<file path="config.mk">
export PLATFORM = asap7
export DESIGN_NAME = sample_delay_line
export DESIGN_NICKNAME = d
export VERILOG_FILES = /design/src/rtl/sample_delay_line.sv
export SDC_FILE = /design/constraint.sdc
export NUM_CORES = 1
export LEC_CHECK = 0
export BUFFER_PORTS_ARGS = -buffer_cell BUFx2_ASAP7_75t_R
export CAP_MARGIN = 5
export CORE_MARGIN = 1.5
export CORE_UTILIZATION = 40
export CORNER = BC
export CTS_BUF_LIST = BUFx8_ASAP7_75t_R
export CTS_CLUSTER_SIZE = 14
export DETAILED_ROUTE_END_ITERATION = 10
export SKIP_CTS_REPAIR_TIMING = 1
export SYNTH_ARGS = -nofsm -noshare
export SYNTH_HDL_FRONTEND = slang
export SYNTH_SLANG_ARGS = --single-unit
</file>
<file path="constraint.sdc">
# times in ps, capacitances in fF
create_clock -name CLK -period 380 [get_ports CLK]
set_input_delay 19 -clock CLK [delete_from_list [all_inputs] [get_ports CLK]]
set_output_delay 19 -clock CLK [all_outputs]
set_load 5 [all_outputs]
</file>
<file path="src/rtl/sample_delay_line.sv">
// Multi-channel delay line with stall, valid tracking, per-channel change
// detection, PASS/TOGGLE/HOLD output modes and a wrapping valid-sample counter.
module sample_delay_line #(
    parameter int WIDTH    = 1,
    parameter int CHANNELS = 1,
    parameter int DEPTH    = 1,
    parameter int CNT_W    = 16
) (
    input  logic                        CLK,
    input  logic                        RST_N,
    input  logic                        en,
    input  logic                        clr,
    input  logic [1:0]                  mode,
    input  logic                        in_valid,
    input  logic [CHANNELS*WIDTH-1:0]   in_data,
    output logic                        out_valid,
    output logic [CHANNELS*WIDTH-1:0]   out_data,
    output logic [CHANNELS-1:0]         out_change,
    output logic [CNT_W-1:0]            sample_cnt,
    output logic                        cnt_wrap
);

    localparam int DW = CHANNELS * WIDTH;
    localparam logic [1:0] MODE_TOGGLE = 2'b01;
    localparam logic [1:0] MODE_HOLD   = 2'b10;

    // Data and valid presented to the output stage
    logic [DW-1:0] stg_data;
    logic          stg_vld;

    if (DEPTH > 1) begin : g_shift
        localparam int NS = DEPTH - 1;

        logic [DW-1:0] sh_data_q [NS];
        logic [DW-1:0] sh_data_d [NS];
        logic [NS-1:0] sh_vld_q;
        logic [NS-1:0] sh_vld_d;

        // Shift stages S1..S(DEPTH-1) advance on en regardless of mode
        always_comb begin
            sh_data_d = sh_data_q;
            sh_vld_d  = sh_vld_q;
            if (en) begin
                sh_data_d[0] = in_data;
                sh_vld_d[0]  = in_valid;
                for (int k = 1; k < NS; k++) begin
                    sh_data_d[k] = sh_data_q[k-1];
                    sh_vld_d[k]  = sh_vld_q[k-1];
                end
            end
        end

        // Shift stage registers
        always_ff @(posedge CLK or negedge RST_N) begin
            if (!RST_N) begin
                for (int k = 0; k < NS; k++) begin
                    sh_data_q[k] <= '0;
                end
                sh_vld_q <= '0;
            end else begin
                sh_data_q <= sh_data_d;
                sh_vld_q  <= sh_vld_d;
            end
        end

        assign stg_data = sh_data_q[NS-1];
        assign stg_vld  = sh_vld_q[NS-1];
    end else begin : g_direct
        // Single-stage line: the output stage samples the inputs directly
        assign stg_data = in_data;
        assign stg_vld  = in_valid;
    end

    logic [DW-1:0]       out_data_q,   out_data_d;
    logic                out_valid_q,  out_valid_d;
    logic [CHANNELS-1:0] out_change_q, out_change_d;
    logic [DW-1:0]       ref_q,        ref_d;
    logic [CNT_W-1:0]    sample_cnt_q, sample_cnt_d;
    logic                cnt_wrap_q,   cnt_wrap_d;

    // Output stage, reference register and counter next-state
    always_comb begin
        out_data_d   = out_data_q;
        out_valid_d  = out_valid_q;
        out_change_d = out_change_q;
        ref_d        = ref_q;
        sample_cnt_d = sample_cnt_q;
        cnt_wrap_d   = cnt_wrap_q;

        if (en) begin
            if (mode == MODE_HOLD) begin
                // Output and reference freeze; arriving samples are dropped
                out_valid_d  = 1'b0;
                out_change_d = '0;
            end else begin
                out_valid_d = stg_vld;
                if (stg_vld) begin
                    for (int c = 0; c < CHANNELS; c++) begin
                        out_change_d[c] = (stg_data[c*WIDTH +: WIDTH] != ref_q[c*WIDTH +: WIDTH]);
                    end
                    ref_d      = stg_data;
                    out_data_d = (mode == MODE_TOGGLE) ? (stg_data ^ ref_q) : stg_data;
                end else begin
                    out_change_d = '0;
                    out_data_d   = (mode == MODE_TOGGLE) ? '0 : stg_data;
                end
            end

            if (out_valid_d) begin
                sample_cnt_d = sample_cnt_q + CNT_W'(1);
                if (&sample_cnt_q) begin
                    cnt_wrap_d = 1'b1;
                end
            end
        end

        // Clear overrides any increment or wrap, even while stalled
        if (clr) begin
            sample_cnt_d = '0;
            cnt_wrap_d   = 1'b0;
        end
    end

    // Output stage registers
    always_ff @(posedge CLK or negedge RST_N) begin
        if (!RST_N) begin
            out_data_q   <= '0;
            out_valid_q  <= 1'b0;
            out_change_q <= '0;
            ref_q        <= '0;
            sample_cnt_q <= '0;
            cnt_wrap_q   <= 1'b0;
        end else begin
            out_data_q   <= out_data_d;
            out_valid_q  <= out_valid_d;
            out_change_q <= out_change_d;
            ref_q        <= ref_d;
            sample_cnt_q <= sample_cnt_d;
            cnt_wrap_q   <= cnt_wrap_d;
        end
    end

    assign out_data   = out_data_q;
    assign out_valid  = out_valid_q;
    assign out_change = out_change_q;
    assign sample_cnt = sample_cnt_q;
    assign cnt_wrap   = cnt_wrap_q;

endmodule

</file>
======== Word-level counts from Yosys, hierarchy flattened ========
Index checks and enable logic that the tools add are counted.
storage, ports and cells
  register bits ........................... 21
  latch bits .............................. 0
  RAM bits ................................ 0
  output and inout port bits .............. 20
  memories kept ........................... 0
  ROM bits ................................ 0
operators by class
  $add $sub $neg .......................... 1
  muxes and demuxes ....................... 14
  bitwise logic cells ..................... 2
  eq/ne operators ......................... 3
  $lt $le $gt $ge ......................... 0
  shift-type cells ........................ 0
  divide/modulo/power cells ............... 0
  multiply operators ...................... 0
  reduce and logical (&&, ||, !) cells .... 8
operators by type and width
  operator                                                                number
  16-bit two-way mux                                                      3
  16-bit by 1-bit adder with 16-bit output (second input constant)        1
  16-bit AND reduction                                                    1
  1-bit two-way mux                                                       11
  3-bit AND reduction                                                     2
  2-bit nonzero test                                                      3
  2-bit AND reduction                                                     2
  2-bit by 1-bit equality test with 1-bit output (second input constant)  1
  2-bit equality test (second input constant)                             1
  1-bit inequality test                                                   1
  1-bit inverter                                                          1
  1-bit bitwise XOR                                                       1

======== Depth between registers and ports, before layout ========
Gate-level depths: netlist (run 1).
  depth after elaboration ................. 6
  gate-level depth with buffers ........... 5
  depth with buffers taken out ............ 4

======== Least setup slack after synthesis (run 1) ========
OpenSTA, ideal clock, no wires.
  path type ............................... reg-to-reg
  from .................................... register sample_cnt_q[0] (netlist: sample_cnt[0])
  to ...................................... register sample_cnt_q[9] (netlist: sample_cnt[9])
  arrival ................................. 160.0 ps
  buffers on the path ..................... 1
  path slack .............................. 205.3 ps
  stages on the path, launching flop included .. 6
  required time ........................... 365.3 ps
  cells stage by stage .................... DFFASRHQNx1 > OR3x1 > AOI211x1 > BUFx3 > AND5x1 > AO21x1
between the ends
  longest elaborated chain between the ends .. 4
ends and longest elaborated chain
  what                                      line  text
  start: declaration                        78    logic [CNT_W-1:0] sample_cnt_q, sample_cnt_d;
  start signal: assignment                  138   sample_cnt_q <= sample_cnt_d;
  16-bit by 1-bit adder with 16-bit output  110   sample_cnt_d = sample_cnt_q + CNT_W'(1);
  16-bit two-way mux                        109   if (out_valid_d) begin
  16-bit two-way mux                        90    if (en) begin
  16-bit two-way mux                        118   if (clr) begin
No other way between the ends. The select of a mux whose other input is x is not followed.
A chain may end at the register's enable or synchronous reset.

======== Worst setup path after layout (run 1) ========
  from .................................... register sample_cnt_q[3] (netlist: sample_cnt[3])
  to ...................................... output sample_cnt[3]
RTL lines
  what              line  text
  end: declaration  19    output logic [CNT_W-1:0] sample_cnt,
No word-level cell between the ends.

==> results.sh, run 1 <==
export IMPL_grt_pass1_vias=1305
export IMPL_ys_flop_type="DFFASRHQNx1"
export IMPL_grt_max_degree=22
export IMPL_grt_use_total_pct=4.88
export IMPL_path_clk_slew_ps=12
export IMPL_setup_ws_ps=165
export IMPL_worstReg2RegStart="sample_cnt[0]"
export IMPL_synth_seq_cells=21
export IMPL_wl_per_cell_um=1.64
export IMPL_io_pins=28
export IMPL_place_hpwl_um=291
export IMPL_core_area_um2=47.0
export IMPL_critical_path_class="reg2out"
export IMPL_critPathMaxFanout=14
export IMPL_fmax_ghz=4.66
export IMPL_power_density_nw_per_um2=6070
export IMPL_drt_iter0_markers=26
export IMPL_arrival_ps=196
export IMPL_yosysSeqAreaShare_pct=40.6
export IMPL_fp_dieH_um=10.0
export IMPL_finalWeightedCongestion=0.493
export IMPL_hold_start="in_data"
export IMPL_syn_area_per_cell_um2=0.134
export IMPL_finalHoldViolCount=0
export IMPL_wl_um=395
export IMPL_status="finished clean"
export IMPL_drtAntennaViolNets=0
export IMPL_syn_area_um2=19.6
export IMPL_final_cells=241
export IMPL_insertion_delay_ps=34
export IMPL_grt_first_pass_wirelength_um=636
export IMPL_worstMarginPinSlew_ps=123
export IMPL_netlist_instances=147
export IMPL_async_flop_share_pct=100
export IMPL_synth_top_area_share_pct=40.6
export IMPL_cts_tree="done"
export IMPL_ys_types=27
export IMPL_area_growth_pct=21.8
export IMPL_synth_area_leader_cell="DFFASRHQNx1"
export IMPL_setup_violations=0
export IMPL_max_slew_margin_pct=61.6
export IMPL_fin_worst_skew_ps=1.48
export IMPL_fin_crit_ps=215
export IMPL_rsz0062_at_grt="no"
export IMPL_grt_overflow=0
export IMPL_fin_nets=200
export IMPL_final_common_cell="BUFx2"
export IMPL_p_leak_nw=11.1
export IMPL_hp_class="in2reg"
export IMPL_clockRootBuffer="BUFx8"
export IMPL_setup_tns_ps=0
export IMPL_layout_drive_gt1_share_pct=30.4
export IMPL_end_kind="output port"
export IMPL_drt_pre_antenna_iters=3
export IMPL_start_kind="register"
export IMPL_rows=25
export IMPL_fin_crit_sh_pct=56.5
export IMPL_dpl_cell_area_um2=23.2
export IMPL_cts_buffers=3
export IMPL_cap_violations=0
export IMPL_synth_warnings=1
export IMPL_port_buffers=27
export IMPL_cts_sinks=21
export IMPL_crit_start="sample_cnt[3]"
export IMPL_drc=0
export IMPL_start_util_pct=41.7
export IMPL_viasPerCell=6.12
export IMPL_utilization_pct=50.8
export IMPL_finalInstanceArea_um2=23.9
export IMPL_ir_worst_vdd_mv=1.85
export IMPL_die_area_um2=100
export IMPL_final_cell_mix="BUFx2, INVx1, DFFASRHQNx1, TIEHIx1, NOR2x1"
export IMPL_slew_viol_final=0
export IMPL_antennaDiodeCount=0
export IMPL_yosys_top_cells_area="DFFASRHQNx1, INVx1, NOR2x1, AO21x1, AO31x2"
export IMPL_die_w_um=10.0
export IMPL_placed_cells=235
export IMPL_critical_path_required_ps=361
export IMPL_cts_max_path_buffers=2
export IMPL_dr_total_vias=1475
export IMPL_nFillCells=257
export IMPL_cts_htree_levels=1
export IMPL_dp_slack_ps=177
## per-layer routing
layer  vias to the layer above  share of wire (%)  global-route usage [%]  routed length (um)
M7                           -                  0                       0                   0
M6                           0                  0                       0                   0
M5                           0                2.0                    1.14                   8
M4                          16                9.4                    1.88                  37
M3                          88                 49                    9.15                 193
M2                         797                 39                    11.5                 155
M1                         574                  -                       -                   -
## per-stage QoR
step / total power [mW] / hold slack, ps
2_1_floorplan: 0.0738 / 2.10
3_3_place_gp: 0.0804 / 30.4
3_5_place_dp: 0.0807 / 30.8
4_1_cts: 0.145 / -5.73
5_1_grt: 0.150 / 4.35
6_report: 0.145 / 4.26
## worst paths after layout
path,end,slack (ps),cells past startpoint
max in group asynchronous,out_valid,361,2
worst min-delay path,ref_q,4,2
worst max register to register,sample_cnt[15],174,4
worst max-delay path,sample_cnt[3],165,2
worst min register to register,out_data,40,1
min in group asynchronous,sample_cnt[13],4,2
## power breakdown
group	switching (mW)	internal (mW)
clock	0.0285	0.0367
sequential	0.00225	0.0525
combinational	0.0151	0.00998
total	0.0458	0.0992
## cells by family (layout without fill, tap and decap cells)
| group | count (synthesis) | count (layout) | synth area share [%] |
|---|---|---|---|
| AO/OA/AOI/OAI | 27 | 27 | 17.8 |
| buffers and inverters | 36 | 60 | 9.88 |
| flip-flops | 21 | 21 | 40.6 |
| XOR/XNOR | 3 | 3 | 2.45 |
| AND/OR/NAND/NOR | 59 | 59 | 29.1 |
| other | 1 | 21 | 0.223 |
## layout make-up
cell class,instances,area (um^2),area share (%)
Tie cell,21,0.919,3.84
Clock buffer,3,0.525,2.20
Multi-Input combinational cell,89,9.68,40.5
Sequential cell,21,7.96,33.3
Inverter,27,1.18,4.94
Tap cell,50,1.46,6.10
Clock inverter,1,0.0583,0.244
Timing Repair Buffer,29,2.11,8.85
## registers in the layout, indices dropped and copies added (netlist names)
register / cells
cnt_wrap: 1
out_change: 1
out_valid: 1
out_data: 1
ref_q: 1
sample_cnt: 16
## cells in the mapped netlist (all sizes together) (2+ instances only)
master / n
NOR2: 13
XNOR2: 3
AOI211: 2
AND3: 6
AO31: 4
DFFASRHQN: 21
OR3: 3
OA21: 2
OR2: 3
OR4: 11
OR5: 5
INV: 27
NAND2: 2
BUF: 9
AND4: 2
AO21: 12
AND5: 6
AOI21: 3
AND2: 8
## worst max-delay path: stages, from the launching register on
cell and delay [ps]:
DFFASRHQNx1 69, INVx1 57, BUFx2 32
Power figures use the tool's default switching activity.
==> run 2, diff against run 1 <==
==> constraint.sdc (replaced) <==
# times in ps, capacitances in fF
create_clock -name CLK -period 175 [get_ports CLK]
set_input_delay 8.75 -clock CLK [delete_from_list [all_inputs] [get_ports CLK]]
set_output_delay 8.75 -clock CLK [all_outputs]
set_load 5 [all_outputs]
==> run 2 against run 1 <==
Global-route usage is 0.35 points higher. Non-clock buffer count rose by 19. Wire length rose by 4.3%. First-iteration DRC count is 31% lower. Register-to-register slack lost 170 ps. Final cell count up 7.9%.
==> results.sh, run 2 (synthesis gave the netlist of run 1 again) <==
export IMPL_status="finished clean"
export IMPL_grt_first_pass_wirelength_um=684
export IMPL_die_w_um=10.0
export IMPL_fin_crit_sh_pct=96.0
export IMPL_core_area_um2=47.0
export IMPL_clockRootBuffer="BUFx8"
export IMPL_critical_path_required_ps=206
export IMPL_nFillCells=282
export IMPL_fmax_ghz=5.95
export IMPL_dpl_cell_area_um2=24.6
export IMPL_placed_cells=251
export IMPL_cts_tree="done"
export IMPL_drt_pre_antenna_iters=2
export IMPL_final_cells=260
export IMPL_cap_violations=0
export IMPL_fin_crit_ps=168
export IMPL_reg2regPathDepth=4
export IMPL_critPathMaxFanout=13
export IMPL_m2_length_um=160
export IMPL_worstReg2RegStart="sample_cnt[1]"
export IMPL_final_common_cell="BUFx2"
export IMPL_grt_overflow=0
export IMPL_hp_class="in2reg"
export IMPL_slowest_delay_ps=44
export IMPL_largest_register_ffs=16
export IMPL_setup_violations=0
export IMPL_max_slew_margin_pct=74.7
export IMPL_critPathSlowestCell="DFFASRHQNx1"
export IMPL_finalHoldViolCount=0
export IMPL_worstMarginPinSlew_ps=81.1
export IMPL_dr_total_vias=1550
export IMPL_utilization_pct=54.4
export IMPL_power_mw=0.318
export IMPL_fin_nets=219
export IMPL_rsz0062_at_grt="no"
export IMPL_grt_pass1_vias=1520
export IMPL_arrival_ps=199
export IMPL_hold_start="mode[1]"
export IMPL_holdPathStages=3
export IMPL_die_area_um2=100
export IMPL_io_pins=28
export IMPL_viasPerCell=5.96
export IMPL_path_clk_slew_ps=13
export IMPL_fin_worst_skew_ps=1.85
export IMPL_highest_layer="M5"
export IMPL_wl_per_cell_um=1.58
export IMPL_finalInstanceArea_um2=25.6
export IMPL_drt_iter0_markers=18
export IMPL_finalWeightedCongestion=0.534
export IMPL_layout_drive_gt1_share_pct=37.1
export IMPL_critical_path_class="reg2reg"
export IMPL_setup_tns_ps=0
export IMPL_port_buffers=27
export IMPL_insertion_delay_ps=35
export IMPL_start_util_pct=41.7
export IMPL_start_kind="register"
export IMPL_rows=25
export IMPL_multiInputGateArea_um2=9.68
export IMPL_wl_m4_um=28
export IMPL_fp_dieH_um=10.0
export IMPL_crit_start="sample_cnt[1]"
export IMPL_slew_viol_final=0
export IMPL_cts_max_path_buffers=2
export IMPL_grt_use_total_pct=5.23
export IMPL_drc=0
export IMPL_cp_cell_sequence="OR3x1 -> AO211x2 -> OR4x1 -> OA211x2"
export IMPL_antennaDiodeCount=0
export IMPL_wl_m3_um=214
export IMPL_ir_worst_vdd_mv=3.90
export IMPL_cts_htree_levels=1
export IMPL_cts_sinks=21
export IMPL_drtAntennaViolNets=0
export IMPL_p_leak_nw=13.7
export IMPL_cts_buffers=3
export IMPL_final_cell_mix="BUFx2, INVx1, DFFASRHQNx1, TIEHIx1, BUFx3"
export IMPL_grt_max_degree=22
export IMPL_place_hpwl_um=313
export IMPL_end_kind="register"
export IMPL_power_density_nw_per_um2=12400
export IMPL_cp_num_buf_inv=0
export IMPL_crit_cells=4
export IMPL_wl_um=412
export IMPL_crit_family="simple AND/OR/NAND/NOR gates"
export IMPL_area_growth_pct=30.4
export IMPL_register_area_um2=7.96
run 2: worst paths after layout:
check,slack [ps],to
hold reg to reg,40,cnt_wrap
min in group asynchronous,6,sample_cnt[13]
setup reg to reg,7,sample_cnt[15]
max in group asynchronous,155,sample_cnt[7]
setup / recovery,7,sample_cnt[15]
hold / removal,5,out_data
run 2: tightest hold or removal path, stage by stage:
cell	delay [ps]
BUFx2	19
AO21x1	18
AOI21x1	6
run 2: final cells by class:
cell class	instances	share of cell area [%]
sequential	21	31.1
clock buffer	3	2.05
clock inverter	1	0.228
tap	50	5.70
multi-input combinational	89	37.8
timing repair buffer	48	14.8
tie	21	3.59
inverter	27	4.67
run 2: through the flow:
stage                     hold slack (ps)  setup WS, ps
final                                5.13          7.07
after global routing                 6.26          2.81
after CTS                           -16.2          2.34
after detailed placement             20.2          9.36
after global placement               20.1          10.5
after floorplan                     -8.15         0.321
run 2: metal layers:
layer / global-route usage, % / up-vias
M4: 1.92 / 19
M1: - / 612
M5: 1.23 / 0
M7: 0 / -
M6: 0 / 0
M2: 10.9 / 845
M3: 11.1 / 74
run 2: power breakdown:
part           internal [mW]  switching [mW]
combinational         0.0245          0.0344
sequential             0.114         0.00425
clock                 0.0797          0.0615
total                  0.218           0.100
